**src/rtl/subtractor.sv**
```systemverilog
// rtl/subtractor.sv - registered unsigned subtractor with valid qualifier, borrow/zero flags
module subtractor #(
  parameter int WIDTH    = 8,
  parameter int SATURATE = 0
) (
  input  logic             clk,
  input  logic             rst,
  input  logic             in_valid,
  input  logic [WIDTH-1:0] g_vec,
  input  logic [WIDTH-1:0] l_vec,
  output logic [WIDTH-1:0] out_v,
  output logic             out_valid,
  output logic             borrow,
  output logic             zero
);

  logic [WIDTH:0]   diff;
  logic             diff_borrow;
  logic [WIDTH-1:0] result;

  // One extra bit so the borrow falls out of the MSB of the difference.
  always_comb begin
    diff        = {1'b0, g_vec} - {1'b0, l_vec};
    diff_borrow = diff[WIDTH];
    result      = diff[WIDTH-1:0];
    if (diff_borrow && (SATURATE != 0)) begin
      result = '0;
    end
  end

  always_ff @(posedge clk or posedge rst) begin
    if (rst) begin
      out_v     <= '0;
      out_valid <= 1'b0;
      borrow    <= 1'b0;
      zero      <= 1'b0;
    end else begin
      out_valid <= in_valid;
      if (in_valid) begin
        out_v  <= result;
        borrow <= diff_borrow;
        zero   <= (result == '0);
      end
    end
  end

endmodule

```
**config.mk**
```make
export PLATFORM = asap7
export DESIGN_NAME = subtractor
export DESIGN_NICKNAME = d
export VERILOG_FILES = /design/src/rtl/subtractor.sv
export SDC_FILE = /design/constraint.sdc
export NUM_CORES = 1
export LEC_CHECK = 0
export ABC_AREA = 1
export BUFFER_PORTS_ARGS = -buffer_cell BUFx3_ASAP7_75t_R
export CAP_MARGIN = 15
export CORE_MARGIN = 1
export CORE_UTILIZATION = 48
export CORNER = WC
export CTS_CLUSTER_SIZE = 12
export DETAILED_ROUTE_END_ITERATION = 10
export PLACE_DENSITY = 0.87
export SETUP_SLACK_MARGIN = 30.0
export SLEW_MARGIN = 20
export SYNTH_ARGS = -nofsm -noshare
export SYNTH_HDL_FRONTEND = slang
export SYNTH_SLANG_ARGS = --single-unit
```
**constraint.sdc**
```tcl
# times in ps, capacitances in fF
create_clock -name clk -period 310 [get_ports clk]
set_input_delay 15.5 -clock clk [delete_from_list [all_inputs] [get_ports clk]]
set_output_delay 15.5 -clock clk [all_outputs]
set_load 3 [all_outputs]
```
**asap7_excerpts/config.mk**
```make
# Excerpt of asap7/config.mk
# The design's config.mk overrides what is set with ?=.
export DONT_USE_CELLS          = *x1p*_ASAP7* *xp*_ASAP7*
export DONT_USE_CELLS          += SDF* ICG*
export PLACE_DENSITY ?= 0.60
export MIN_ROUTING_LAYER       ?= M2
export MIN_CLK_ROUTING_LAYER   ?= M4
export MAX_ROUTING_LAYER       ?= M7
```
**asap7_excerpts/tech.lef**
```lef
# Excerpt of asap7/lef/asap7_tech_1x_201209.lef
LAYER M2
  TYPE ROUTING ;
  DIRECTION HORIZONTAL ;
  WIDTH 0.018 ;
  PITCH 0.045 0.036 ;
END M2
LAYER M3
  TYPE ROUTING ;
  DIRECTION VERTICAL ;
  PITCH 0.036 ;
  WIDTH 0.018 ;
END M3
LAYER M4
  TYPE ROUTING ;
  DIRECTION HORIZONTAL ;
  PITCH 0.048 ;
  WIDTH 0.024 ;
END M4
LAYER M5
  TYPE ROUTING ;
  DIRECTION VERTICAL ;
  PITCH 0.048 ;
  WIDTH 0.024 ;
END M5
LAYER M6
  TYPE ROUTING ;
  DIRECTION HORIZONTAL ;
  PITCH 0.064 ;
  WIDTH 0.032 ;
END M6
LAYER M7
  TYPE ROUTING ;
  DIRECTION VERTICAL ;
  PITCH 0.064 ;
  WIDTH 0.032 ;
  TYPE ROUTING ;
  DIRECTION VERTICAL ;
END M7
# Excerpt of asap7/lef/asap7sc7p5t_28_R_1x_220121a.lef
SITE asap7sc7p5t
  CLASS CORE ;
  SIZE 0.054 BY 0.270 ;
END asap7sc7p5t
```
**asap7_excerpts/setRC.tcl**
```tcl
# Excerpt of asap7/setRC.tcl
# Resistance in kohm and capacitance in fF, per um of wire. Final timing uses extracted values instead.
set_layer_rc -layer M2 -resistance 4.62311E-02 -capacitance 1.84542E-01
set_layer_rc -layer M3 -resistance 3.63251E-02 -capacitance 1.53955E-01
set_layer_rc -layer M4 -resistance 2.03083E-02 -capacitance 1.89434E-01
set_layer_rc -layer M5 -resistance 1.93005E-02 -capacitance 1.71593E-01
set_layer_rc -layer M6 -resistance 1.18619E-02 -capacitance 1.76146E-01
set_layer_rc -layer M7 -resistance 1.25311E-02 -capacitance 1.47030E-01
set_wire_rc -signal -resistance 3.23151E-02 -capacitance 1.73323E-01
set_wire_rc -clock -resistance 5.13971E-02 -capacitance 1.44549E-01
```
**asap7_excerpts/cells.lib**
```liberty
/* An excerpt, not the whole library; the values are those that the flow read. Cells: for some kinds
   of gate, the type with the most total area after synthesis of run 1. It also covers part of the
   worst setup path after synthesis of run 1. Some of that path's arcs have their delay table, with
   only the index points near the path's slews and loads. Where several tables fit an arc's edges,
   the slowest sets its delay; tables that set no delay on this path are left out. All files have
   the units and conditions of the first. Everything else is left out. */
/* asap7/lib/NLDM/asap7sc7p5t_INVBUF_RVT_SS_nldm_220122.lib.gz */
library (asap7sc7p5t_INVBUF_RVT_SS_nldm_211120) {
  delay_model : table_lookup;
  capacitive_load_unit (1,ff);
  leakage_power_unit : "1pW";
  time_unit : "1ps";
  voltage_unit : "1V";
  nom_temperature : 100;
  nom_voltage : 0.63;
  operating_conditions (PVT_0P63V_100C) {
    process : 1;
    temperature : 100;
    voltage : 0.63;
  }
  lu_table_template (delay_template_7x7_x1) {
    variable_1 : input_net_transition;
    variable_2 : total_output_net_capacitance;
  }
  cell (INVx1_ASAP7_75t_R) {
    area : 0.04374;
    pin (Y) {
      direction : output;
      function : "!A";
      timing () {
        related_pin : "A";
        timing_sense : negative_unate;
        timing_type : combinational;
        cell_fall (delay_template_7x7_x1) {
          index_1 ("5, 10, 20, 40, 80, 160, 320");
          index_2 ("0.72, 1.44, 2.88, 5.76");
          values ( \
            "8.10077, 11.6397, 18.61, 32.5206", \
            "10.0385, 13.475, 20.5114, 34.4091", \
            "13.3213, 17.2632, 24.2587, 38.2193", \
            "17.9629, 23.5335, 31.9242, 45.8725", \
            "24.2246, 32.2549, 44.0278, 61.344", \
            "32.7812, 43.8698, 60.0924, 84.6722", \
            "43.8774, 59.4999, 82.2933, 116.631" \
          );
        }
      }
    }
    pin (A) {
      direction : input;
      capacitance : 0.578766;
    }
  }
}
/* asap7/lib/NLDM/asap7sc7p5t_OA_RVT_SS_nldm_211120.lib.gz */
library (asap7sc7p5t_OA_RVT_SS_nldm_211120) {
  lu_table_template (delay_template_7x7_x1) {
    variable_1 : input_net_transition;
    variable_2 : total_output_net_capacitance;
  }
  cell (OAI21x1_ASAP7_75t_R) {
    area : 0.11664;
    pin (Y) {
      direction : output;
      function : "(!A1 * !A2) + (!B)";
      timing () {
        related_pin : "A1";
        timing_sense : negative_unate;
        timing_type : combinational;
        cell_fall (delay_template_7x7_x1) {
          index_1 ("10, 20, 40");
          index_2 ("0.72, 1.44");
          values ( \
            "12.0554, 15.3365", \
            "14.4147, 17.9204", \
            "17.9391, 22.0894" \
          );
        }
      }
    }
    pin (A1) {
      direction : input;
      capacitance : 1.02824;
    }
    pin (A2) {
      direction : input;
      capacitance : 0.874367;
    }
    pin (B) {
      direction : input;
      capacitance : 1.16756;
    }
  }
}
/* asap7/lib/NLDM/asap7sc7p5t_SEQ_RVT_SS_nldm_220123.lib */
library (asap7sc7p5t_SEQ_RVT_SS_nldm_220123) {
  cell (DFFASRHQNx1_ASAP7_75t_R) {
    area : 0.37908;
    leakage_power () {
      value : 4004.39;
    }
    pin (QN) {
      direction : output;
      function : "IQN";
    }
    pin (CLK) {
      direction : input;
      capacitance : 0.433982;
    }
    pin (D) {
      direction : input;
      capacitance : 0.527811;
    }
    pin (RESETN) {
      direction : input;
      capacitance : 0.704025;
    }
    pin (SETN) {
      direction : input;
      capacitance : 1.02641;
    }
    ff (IQN,IQNN) {
      clear : "!SETN";
      clocked_on : "CLK";
      next_state : "!D";
      preset : "!RESETN";
    }
  }
}
/* asap7/lib/NLDM/asap7sc7p5t_SIMPLE_RVT_SS_nldm_211120.lib.gz */
library (asap7sc7p5t_SIMPLE_RVT_SS_nldm_211120) {
  lu_table_template (delay_template_7x7_x1) {
    variable_1 : input_net_transition;
    variable_2 : total_output_net_capacitance;
  }
  cell (FAx1_ASAP7_75t_R) {
    area : 0.20412;
    pin (CON) {
      direction : output;
      function : "(!A * !B) + (!A * !CI) + (!B * !CI)";
      timing () {
        related_pin : "CI";
        timing_sense : negative_unate;
        timing_type : combinational;
        when : "(!A * B)";
        cell_rise (delay_template_7x7_x1) {
          index_1 ("20, 40, 80");
          index_2 ("1.44, 2.88");
          values ( \
            "41.5366, 60.1928", \
            "47.5405, 66.3862", \
            "60.1423, 78.7871" \
          );
        }
      }
    }
    pin (SN) {
      direction : output;
      function : "(A * B * !CI) + (A * !B * CI) + (!A * B * CI) + (!A * !B * !CI)";
    }
    pin (A) {
      direction : input;
      capacitance : 1.68142;
    }
    pin (B) {
      direction : input;
      capacitance : 1.83977;
    }
    pin (CI) {
      direction : input;
      capacitance : 1.3961;
    }
  }
  cell (NAND2x1_ASAP7_75t_R) {
    area : 0.08748;
    leakage_power () {
      value : 1019.9;
    }
    pin (Y) {
      direction : output;
      function : "(!A) + (!B)";
      timing () {
        related_pin : "B";
        timing_sense : negative_unate;
        timing_type : combinational;
        cell_rise (delay_template_7x7_x1) {
          index_1 ("20, 40, 80");
          index_2 ("1.44, 2.88, 5.76");
          values ( \
            "22.3197, 31.8669, 50.5575", \
            "29.3877, 39.2225, 57.8283", \
            "39.3122, 52.6255, 72.7843" \
          );
        }
      }
    }
    pin (A) {
      direction : input;
      capacitance : 0.924899;
    }
    pin (B) {
      direction : input;
      capacitance : 0.924444;
    }
  }
  cell (NOR2x1_ASAP7_75t_R) {
    area : 0.08748;
    leakage_power () {
      value : 1352.53;
    }
    pin (Y) {
      direction : output;
      function : "(!A * !B)";
    }
    pin (A) {
      direction : input;
      capacitance : 0.940205;
    }
    pin (B) {
      direction : input;
      capacitance : 0.955654;
    }
  }
  cell (NOR3x1_ASAP7_75t_R) {
    area : 0.16038;
    pin (Y) {
      direction : output;
      function : "(!A * !B * !C)";
      timing () {
        related_pin : "C";
        timing_sense : negative_unate;
        timing_type : combinational;
        cell_rise (delay_template_7x7_x1) {
          index_1 ("20, 40, 80");
          index_2 ("0.72, 1.44");
          values ( \
            "21.8803, 26.598", \
            "25.4765, 30.6285", \
            "29.5072, 35.5174" \
          );
        }
      }
    }
    pin (A) {
      direction : input;
      capacitance : 1.23665;
    }
    pin (B) {
      direction : input;
      capacitance : 1.19875;
    }
    pin (C) {
      direction : input;
      capacitance : 1.15363;
    }
  }
  cell (XOR2x2_ASAP7_75t_R) {
    area : 0.16038;
    pin (Y) {
      direction : output;
      function : "(A * !B) + (!A * B)";
      timing () {
        related_pin : "A";
        timing_sense : negative_unate;
        timing_type : combinational;
        when : "B";
        cell_rise (delay_template_7x7_x1) {
          index_1 ("20, 40, 80");
          index_2 ("1.44, 2.88");
          values ( \
            "52.5122, 58.5064", \
            "58.6494, 64.6361", \
            "67.591, 73.5733" \
          );
        }
      }
    }
    pin (A) {
      direction : input;
      capacitance : 0.847255;
    }
    pin (B) {
      direction : input;
      capacitance : 0.901156;
    }
  }
}
```
# Cells and area after synthesis of run 1, for the excerpt's cell types
# synth_cell_usage
cell_type	count	total_area_um2
DFFASRHQNx1	11	4.170
NAND2x1	17	1.487
NOR2x1	16	1.400
INVx1	28	1.225
OAI21x1	9	1.050
XOR2x2	4	0.642
FAx1	1	0.204
NOR3x1	1	0.160
other types (19)	38	4.403
total	125	14.740

# Slew, load and delay along the worst setup path after synthesis of run 1
# No wires, ideal clock.
# synth_launch
path_kind	input-to-reg
port_arrival_ps	15.5
# synth_path_arcs
cell_type	arc	edges	input_slew_ps	fanout	load_cap_fF	arc_delay_ps	out_arrival_ps
INVx1	A->Y	rise->fall	0.0	3	2.34	14.1	29.6
NAND2x1	B->Y	fall->rise	25.5	3	2.53	31.6	61.2
INVx1	A->Y	rise->fall	46.4	1	1.40	24.6	85.7
FAx1	CI->CON	fall->rise	25.4	2	1.75	47.1	132.9
INVx1	A->Y	rise->fall	81.1	2	2.05	37.4	170.3
NOR3x1	C->Y	fall->rise	39.8	1	1.03	27.6	197.9
OAI21x1	A1->Y	rise->fall	30.8	2	1.36	19.7	217.6
XOR2x2	A->Y	fall->rise	24.5	2	2.13	56.8	274.4
NAND3x1	B->Y	rise->fall	24.7	1	0.87	17.6	291.9
OAI21x1	A2->Y	fall->rise	19.2	1	0.53	17.5	309.4
# synth_capture
arrival_time_ps	309.4
required_time_ps	273.5
slack_ps	-35.9

==> flow_summary.toml, run 1 <==
[run_status]
status = "finished clean"

[synthesis]
synthCells = 125
syn_avg_cell_area_um2 = 0.118
synthTopCellsByCount = "28 x INVx1, 17 x NAND2x1, 16 x NOR2x1"
synth-seq-cells = 11
synth_area_um2 = 14.7
synth_top_area_share = 0.283
synth_cell_types = 27
async_flop_share = 1.00
yosysSeqAreaShare = 0.283
yosysTopAreaCell = "DFFASRHQNx1"
synth_area_leaders = "DFFASRHQNx1 28%, NAND2x1 10%, NOR2x1 9.5%"
synth_ff_type = "DFFASRHQNx1"
yosys_warnings = 1
synth.most_common_cell = "INVx1"

[timing]
slew_viol_final = 0
setup_slack_ps = 39.8
rsz0062_at_grt = "yes"
setup_viol = 0
tightestPinTransition_ps = 133
fin_worst_skew_ps = 0
finalCritPeriodShare = 0.872
slew_headroom = 0.585
hold_viol_final = 0
fin_crit_ps = 270
tns_ps = 0
fmax_mhz = 3700

[detailed_routing]
drtIter0Drc = 3
wl_per_cell_um = 1.09
ant_nets = 0
drt_first_pass_iters = 2
drc_errors = 0
vias = 1109
wirelength_um = 242
vias_per_cell = 4.97

[worst_setup_path]
end_kind = "register"
cp.required_ps = 340
crit_type = "input port to register"
crit_arrival_ps = 300
crit_path_max_fanout = 2
startpoint_type = "input port"

[floorplanning]
io_pins = 30
die_x_um = 7.54
initial_core_util = 0.496
design.die.area_um2 = 56.9
rows = 20
design.core.area_um2 = 29.7
fp.dieH_um = 7.54

[cts]
cts-buffers-inserted = 3
h-tree-depth = 1
clock_latency_ps = 59
path_clk_slew_ps = 31
postCtsSetupBuffers = 0
cts.sinks = 11
cts-root-buf = "BUFx2"
cts_tree = "built"
clk_path_buf_depth = 2

[pwr]
totalPowerFinal_mw = 0.116
p_sw_mw = 0.0436
ir_drop_mv = 3.85
p_comb_frac = 0.521
power.internal_mw = 0.0721
power_leakage_nw = 200
p_per_area_nw_per_um2 = 5610
p_clk_frac = 0.177
p_seq_frac = 0.302
sw_frac_of_total = 0.376

[place]
dp_worst_setup_slack_ps = -46.8
dp_hpwl_um = 218
place.port_buffers = 29
routabilityCongestion = 0.457
placedCellCount = 216

[grt]
grtUsageTotal = 0.0609
grt_pass1_vias = 1171
grt_pass1_wl_um = 461
grt_overflow = 0
grt_max_degree = 12

[layout]
drive_gt1_frac = 0.404
n_antenna_cell = 0
fillers = 157
layout.cells.non_filler = 223
syn2layout_area_growth_pct = 40.3
fin_nets = 204
final_core_util = 0.695

[hold_path]
hp-class = "input port to asynchronous set/reset pin"

[flow_run]
maxCapViolations = 0
cells in the final DEF, fill, tap and decap left out:
cell and instances:
AND2x4 1, NOR3x1 1, OA21x2 2, OR2x2 1
TIEHIx1 11, INVx1 26, MAJx2 3, XNOR2x2 4
AO21x2 2, INVx3 2, AOI22x1 3, FAx1 1
BUFx2 19, XOR2x1 2, INVx11 1, NAND2x1 16
OR3x1 1, XOR2x2 4, AND2x2 1, AO21x1 4
DFFASRHQNx1 11, NAND2x2 1, NAND3x1 1, AOI21x1 6
OAI21x1 9, BUFx12f 1, NOR2x1 16, INVx2 2
AND3x1 1, BUFx6f 1, BUFx3 29
logic make-up after synthesis:
group	after synthesis	synth area share
AND/OR/NAND/NOR	40	0.251
flip-flops	11	0.283
XOR/XNOR	10	0.111
AO/OA/AOI/OAI	26	0.200
other	1	0.00297
adder cells (fa/ha/maj)	4	0.0406
buffers and inverters	33	0.112
power by group through the flow:
stage                     clock, mW  combinational, mW  sequential (mW)
after floorplan                   0             0.0407           0.0354
after global placement            0             0.0587           0.0356
after CTS                    0.0204             0.0605           0.0351
final                        0.0205             0.0604           0.0351
after global routing         0.0217             0.0637           0.0354
after detailed placement          0             0.0597           0.0358
worst max-delay path, stage by stage:
cell and delay, ps:
BUFx12f 19, INVx11 9, NAND2x2 18, INVx2 14, FAx1 46, INVx1 37
NOR3x1 23, OAI21x1 21, XOR2x2 59, NAND3x1 17, OAI21x1 19
stage by stage:
step           hold slack (ps)  cell area, um^2
6_report                  7.74             20.7
5_1_grt                   10.2             20.7
4_1_cts                   8.87             20.6
3_5_place_dp              31.4             20.0
3_3_place_gp              31.5             20.0
2_1_floorplan            -3.36             15.4
state kept, by name, summed over array words and instances, names as in the netlist:
register   count
borrow         1
out_v          8
zero           1
out_valid      1
routing by layer:
layer	wire, um	part of all wire	vias up	GRT usage
M6	0	0	0	0
M7	0	0	-	0
M2	85	0.35	577	0.119
M4	15	0.062	18	0.0137
M3	121	0.50	37	0.126
M5	20	0.083	0	0.0396
M1	-	-	477	-
timing repair:
item | in CTS | in global routing
pin swaps | 7 | 7
cloned | 0 | 0
endpoints found under the hold margin | 14 | 0
endpoints found under the setup margin | 2 | 2
hold buffers | 3 | 0
gates resized for setup | 2 | 1
area by class of cell:
cell class | count | area (um^2) | share of cell area
Clock buffer | 4 | 0.292 | 0.0141
Inverter | 31 | 1.59 | 0.0769
Multi-Input combinational cell | 80 | 8.94 | 0.432
Sequential cell | 11 | 4.17 | 0.202
Tap cell | 40 | 1.17 | 0.0564
Tie cell | 11 | 0.481 | 0.0233
Timing Repair Buffer | 46 | 4.04 | 0.195
final timing paths:
kind / slack, ps / to / startpoint / cells past startpoint
max: 40 / zero / g_vec[0] / 11
min: 8 / zero / rst / 3
max reg2reg: 127 / out_v[7] / out_v[7] / 3
min reg2reg: 85 / out_v[3] / out_v[3] / 1
max in group asynchronous: 268 / out_v[4] / rst / 3
min in group clk: 10 / out_v[1] / l_vec[1] / 3
Note: power is estimated with default switching activity, not from simulation.
==> inputs of run 2 (changes only) <==
--- a/config.mk
+++ b/config.mk
@@ -13,6 +13,7 @@
 export CORNER = WC
 export CTS_CLUSTER_SIZE = 12
 export DETAILED_ROUTE_END_ITERATION = 10
+export GPL_TIMING_DRIVEN = 0
 export PLACE_DENSITY = 0.87
 export SETUP_SLACK_MARGIN = 30.0
 export SLEW_MARGIN = 20
==> flow_summary.toml, run 2 (synthesis gave the netlist of run 1 again) <==
[pwr]
power_leakage_nw = 192
p_sw_mw = 0.0430
sw_frac_of_total = 0.377
p_clk_frac = 0.180
totalPowerFinal_mw = 0.114
power.internal_mw = 0.0708
p_per_area_nw_per_um2 = 5670
p_comb_frac = 0.512
ir_drop_mv = 3.18
p_seq_frac = 0.308

[layout]
largest_reg_flops = 8
fin_nets = 196
layout_common_cells = "26 x INVx1, 26 x BUFx3, 16 x NAND2x1, 16 x NOR2x1, 13 x BUFx2"
regMostFlops = "out_v"
drive_gt1_frac = 0.377
n_antenna_cell = 0
syn2layout_area_growth_pct = 36.3

[place]
dp_hpwl_um = 207
dp_worst_setup_slack_ps = -64.6
place.port_buffers = 28
routabilityCongestion = 0.457

[timing]
tightestPinTransition_ps = 132
fin_worst_skew_ps = 0
finalCritPeriodShare = 0.891
hold_viol_final = 0
rsz0062_at_grt = "no"
setup_viol = 0
slew_headroom = 0.588
setup_slack_ps = 33.7
fmax_mhz = 3620
slew_viol_final = 0
fin_crit_ps = 276

[worst_setup_path]
end_kind = "register"
startpoint_type = "input port"
crit_type = "input port to register"
cp.required_ps = 340
crit_arrival_ps = 306
crit_path_max_fanout = 3

[grt]
grt_max_degree = 12
grt_pass1_wl_um = 409
grt_overflow = 0
grtUsageTotal = 0.0543
grt_pass1_vias = 1078

[detailed_routing]
wl_per_cell_um = 1.05
vias_per_cell = 4.92
drt_first_pass_iters = 2
drtIter0Drc = 10
vias = 1058
ant_nets = 0
wirelength_um = 226
drc_errors = 0

[flow_run]
maxCapViolations = 0

[cts]
cts.sinks = 11
cts_tree = "built"
path_clk_slew_ps = 30
cts-buffers-inserted = 3
h-tree-depth = 1
clock_latency_ps = 59
clk_path_buf_depth = 2
cts-root-buf = "BUFx2"

[floorplanning]
die_x_um = 7.54
initial_core_util = 0.496
rows = 20
design.die.area_um2 = 56.9
fp.dieH_um = 7.54
design.core.area_um2 = 29.7
io_pins = 30

[hold_path]
hp-class = "input port to register"

[run_status]
status = "finished clean"
==> run 2: layout make-up <==
cell class	instances	area (um^2)
buffer	2	0.219
tie	11	0.481
tap	40	1.17
multi-input combinational	80	8.94
clock buffer	4	0.292
timing repair buffer	36	3.24
inverter	31	1.59
fill	165	9.65
sequential	11	4.17
==> run 2: layer usage <==
metal	GRT usage	vias to the layer above	routed length, um
M1	-	461	-
M2	0.0989	536	77
M3	0.114	43	116
M4	0.0158	18	14
M5	0.0382	0	18
M6	0	0	0
M7	0	-	0
==> run 2: power by group through the flow <==
stage | combinational, mW | sequential [mW] | clock, mW
5_1_grt | 0.0612 | 0.0352 | 0.0224
6_report | 0.0584 | 0.0350 | 0.0205
3_5_place_dp | 0.0565 | 0.0357 | 0
2_1_floorplan | 0.0407 | 0.0354 | 0
4_1_cts | 0.0580 | 0.0351 | 0.0207
3_3_place_gp | 0.0556 | 0.0356 | 0
==> run 2: per-stage QoR <==
step / utilization / hold WS (ps) / area, um^2 / TNS (ps) / instances
after floorplan: - / -3.36 / 15.4 / -5.77 / 135
after global placement: 0.639 / 26.1 / 19.0 / -148 / 203
after detailed placement: 0.639 / 26.1 / 19.0 / -168 / 203
after CTS: 0.666 / 6.49 / 19.8 / 0 / 213
after global routing: 0.675 / 0.569 / 20.1 / 0 / 215
final: 0.675 / 3.65 / 20.1 / 0 / 215
==> run 2: worst max-delay path: stages <==
cell     delay (ps)
BUFx12f          19
INVx11            9
NAND2x2          18
INVx2            13
FAx1             48
INVx1            37
BUFx2            37
BUFx2            28
NAND2x1          17
AND3x1           37
AO21x1           25
==> run 2: repair_timing <==
action	4_1_cts	5_1_grt
pin swaps	5	6
setup endpoints to repair	2	2
hold endpoints to repair	12	0
hold buffers	3	0
gates resized for setup	2	2
setup buffers	3	2
==> run 2: final timing paths <==
| path | from | endpoint | slack, ps | cells after the start |
|---|---|---|---|---|
| hold / removal | l_vec[0] | out_v[0] | 4 | 3 |
| setup / recovery | g_vec[0] | out_v[2] | 34 | 11 |
| setup reg to reg | out_v[7] | out_v[7] | 126 | 3 |
| hold reg to reg | out_v[0] | out_v[0] | 84 | 1 |
| min in group asynchronous | rst | out_v[5] | 6 | 3 |
| max in group asynchronous | rst | out_v[1] | 270 | 3 |
==> inputs of run 3 (changes only) <==
--- a/config.mk
+++ b/config.mk
@@ -14,7 +14,7 @@
 export CTS_CLUSTER_SIZE = 12
 export DETAILED_ROUTE_END_ITERATION = 10
 export GPL_TIMING_DRIVEN = 0
-export PLACE_DENSITY = 0.87
+export PLACE_DENSITY = 0.86
 export SETUP_SLACK_MARGIN = 30.0
 export SLEW_MARGIN = 20
 export SYNTH_ARGS = -nofsm -noshare
==> constraint.sdc (replaced) <==
# times in ps, capacitances in fF
create_clock -name clk -period 310 [get_ports clk]
set_input_delay 15.5 -clock clk [delete_from_list [all_inputs] [get_ports clk]]
set_output_delay 15.5 -clock clk [all_outputs]
set_load 0.5 [all_outputs]
==> flow_summary.toml, run 3 (synthesis gave the netlist of run 1 again) <==
[timing]
tightestPinTransition_ps = 132
tns_ps = 0
slew_viol_final = 0
fin_worst_skew_ps = 0
rsz0062_at_grt = "yes"
fin_crit_ps = 269
fmax_mhz = 3710
whs_ps = 3.65
slew_headroom = 0.588
hold_viol_final = 0
finalCritPeriodShare = 0.869
setup_slack_ps = 40.5
setup_viol = 0

[grt]
grt_overflow = 0
grt_pass1_vias = 1108
grt_pass1_wl_um = 397
grt_max_degree = 12
grtUsageTotal = 0.0524

[floorplanning]
die_x_um = 7.54
initial_core_util = 0.496
fp.dieH_um = 7.54
rows = 20
design.core.area_um2 = 29.7
io_pins = 30
design.die.area_um2 = 56.9

[cts]
cts-root-buf = "BUFx2"
clk_path_buf_depth = 2
cts_tree = "built"
h-tree-depth = 1
path_clk_slew_ps = 29
cts.sinks = 11
clock_latency_ps = 58
cts-buffers-inserted = 3

[worst_setup_path]
crit_arrival_ps = 299
crit_path_max_fanout = 3
critical_path.startpoint = "g_vec[0]"
regToRegStartpoint = "out_v[7]"
end_kind = "register"
startpoint_type = "input port"
cp.required_ps = 339
crit_type = "input port to register"

[hold_path]
hp-class = "input port to register"
min-delay-start = "l_vec[0]"

[pwr]
p_per_area_nw_per_um2 = 5440
power.internal_mw = 0.0702
p_seq_frac = 0.323
p_clk_frac = 0.188
p_sw_mw = 0.0380
power_leakage_nw = 190
p_comb_frac = 0.489
ir_drop_mv = 3.09
sw_frac_of_total = 0.351

[detailed_routing]
wirelength_um = 222
wl_m2_um = 72
drtIter0Drc = 8
ant_nets = 0
m4RoutedLength_um = 19
drt_first_pass_iters = 2
wl_per_cell_um = 1.04
m3_length_um = 112
drc_errors = 0
vias = 1068
vias_per_cell = 5.01

[layout]
syn2layout_area_growth_pct = 35.3
largest_reg_flops = 8
layout_common_cells = "26 x INVx1, 26 x BUFx3, 16 x NAND2x1, 16 x NOR2x1"
fillers = 180
layout.cells.non_filler = 213
fin_nets = 194
drive_gt1_frac = 0.370
n_antenna_cell = 0
regMostFlops = "out_v"
stdcell_area_um2 = 19.9

[place]
dp_hpwl_um = 207
dpl-instance-area_um2 = 19.0
routabilityCongestion = 0.457
dp_worst_setup_slack_ps = -61.3
placedCellCount = 203
place.port_buffers = 28

[flow_run]
maxCapViolations = 0

[run_status]
status = "finished clean"
==> run 3: what timing repair did <==
action                     CTS  global route
setup buffers                3             0
pin swaps                    4             6
hold endpoints to repair    13             0
hold buffers                 3             0
gates resized for setup      1             3
setup endpoints to repair    2             2
==> run 3: area by class of cell <==
cell class | count | area, um^2 | share of cell area
multi-input cells | 80 | 8.94 | 0.448
clock buffers | 4 | 0.292 | 0.0146
inverters | 31 | 1.59 | 0.0797
tie cells | 11 | 0.481 | 0.0241
plain buffers | 2 | 0.219 | 0.0110
well taps | 40 | 1.17 | 0.0585
repair buffers | 34 | 3.09 | 0.155
flip-flops and latches | 11 | 4.17 | 0.209
==> run 3: worst paths after layout <==
| kind | endpoint | depth (start not counted) | slack (ps) |
|---|---|---|---|
| max | zero | 11 | 41 |
| min | out_v[0] | 3 | 4 |
| max reg2reg | out_v[7] | 3 | 126 |
| min reg2reg | out_v[3] | 1 | 84 |
| max in group asynchronous | out_v[6] | 3 | 269 |
| min in group asynchronous | out_v[4] | 3 | 7 |
==> run 3: metrics by stage <==
step                power, mW  utilization
floorplan              0.0713            -
global placement       0.0862        0.639
detailed placement     0.0873        0.639
CTS                     0.109        0.665
global route            0.113        0.671
finish                  0.108        0.671
==> run 3: worst max-delay path, stage by stage <==
cell and delay (ps):
BUFx12f 19, INVx11 9, NAND2x2 17, INVx2 13
FAx1 46, INVx1 37, NOR3x1 24, OAI21x1 21
XOR2x2 59, NAND3x1 18, OAI21x1 18
==> run 3: metal layers <==
layer  share of wire  GRT usage  up-vias
M7                 0          0        -
M6                 0          0        0
M5             0.077     0.0382        0
M4             0.086     0.0180       16
M3              0.50      0.110       43
M2              0.32     0.0910      553
M1                 -          -      456
==> run 3: power by group through the flow <==
stage	sequential, mW	clock [mW]	combinational, mW
floorplan	0.0354	0	0.0359
global placement	0.0356	0	0.0506
detailed placement	0.0358	0	0.0515
CTS	0.0351	0.0206	0.0529
global route	0.0353	0.0216	0.0558
finish	0.0351	0.0204	0.0530
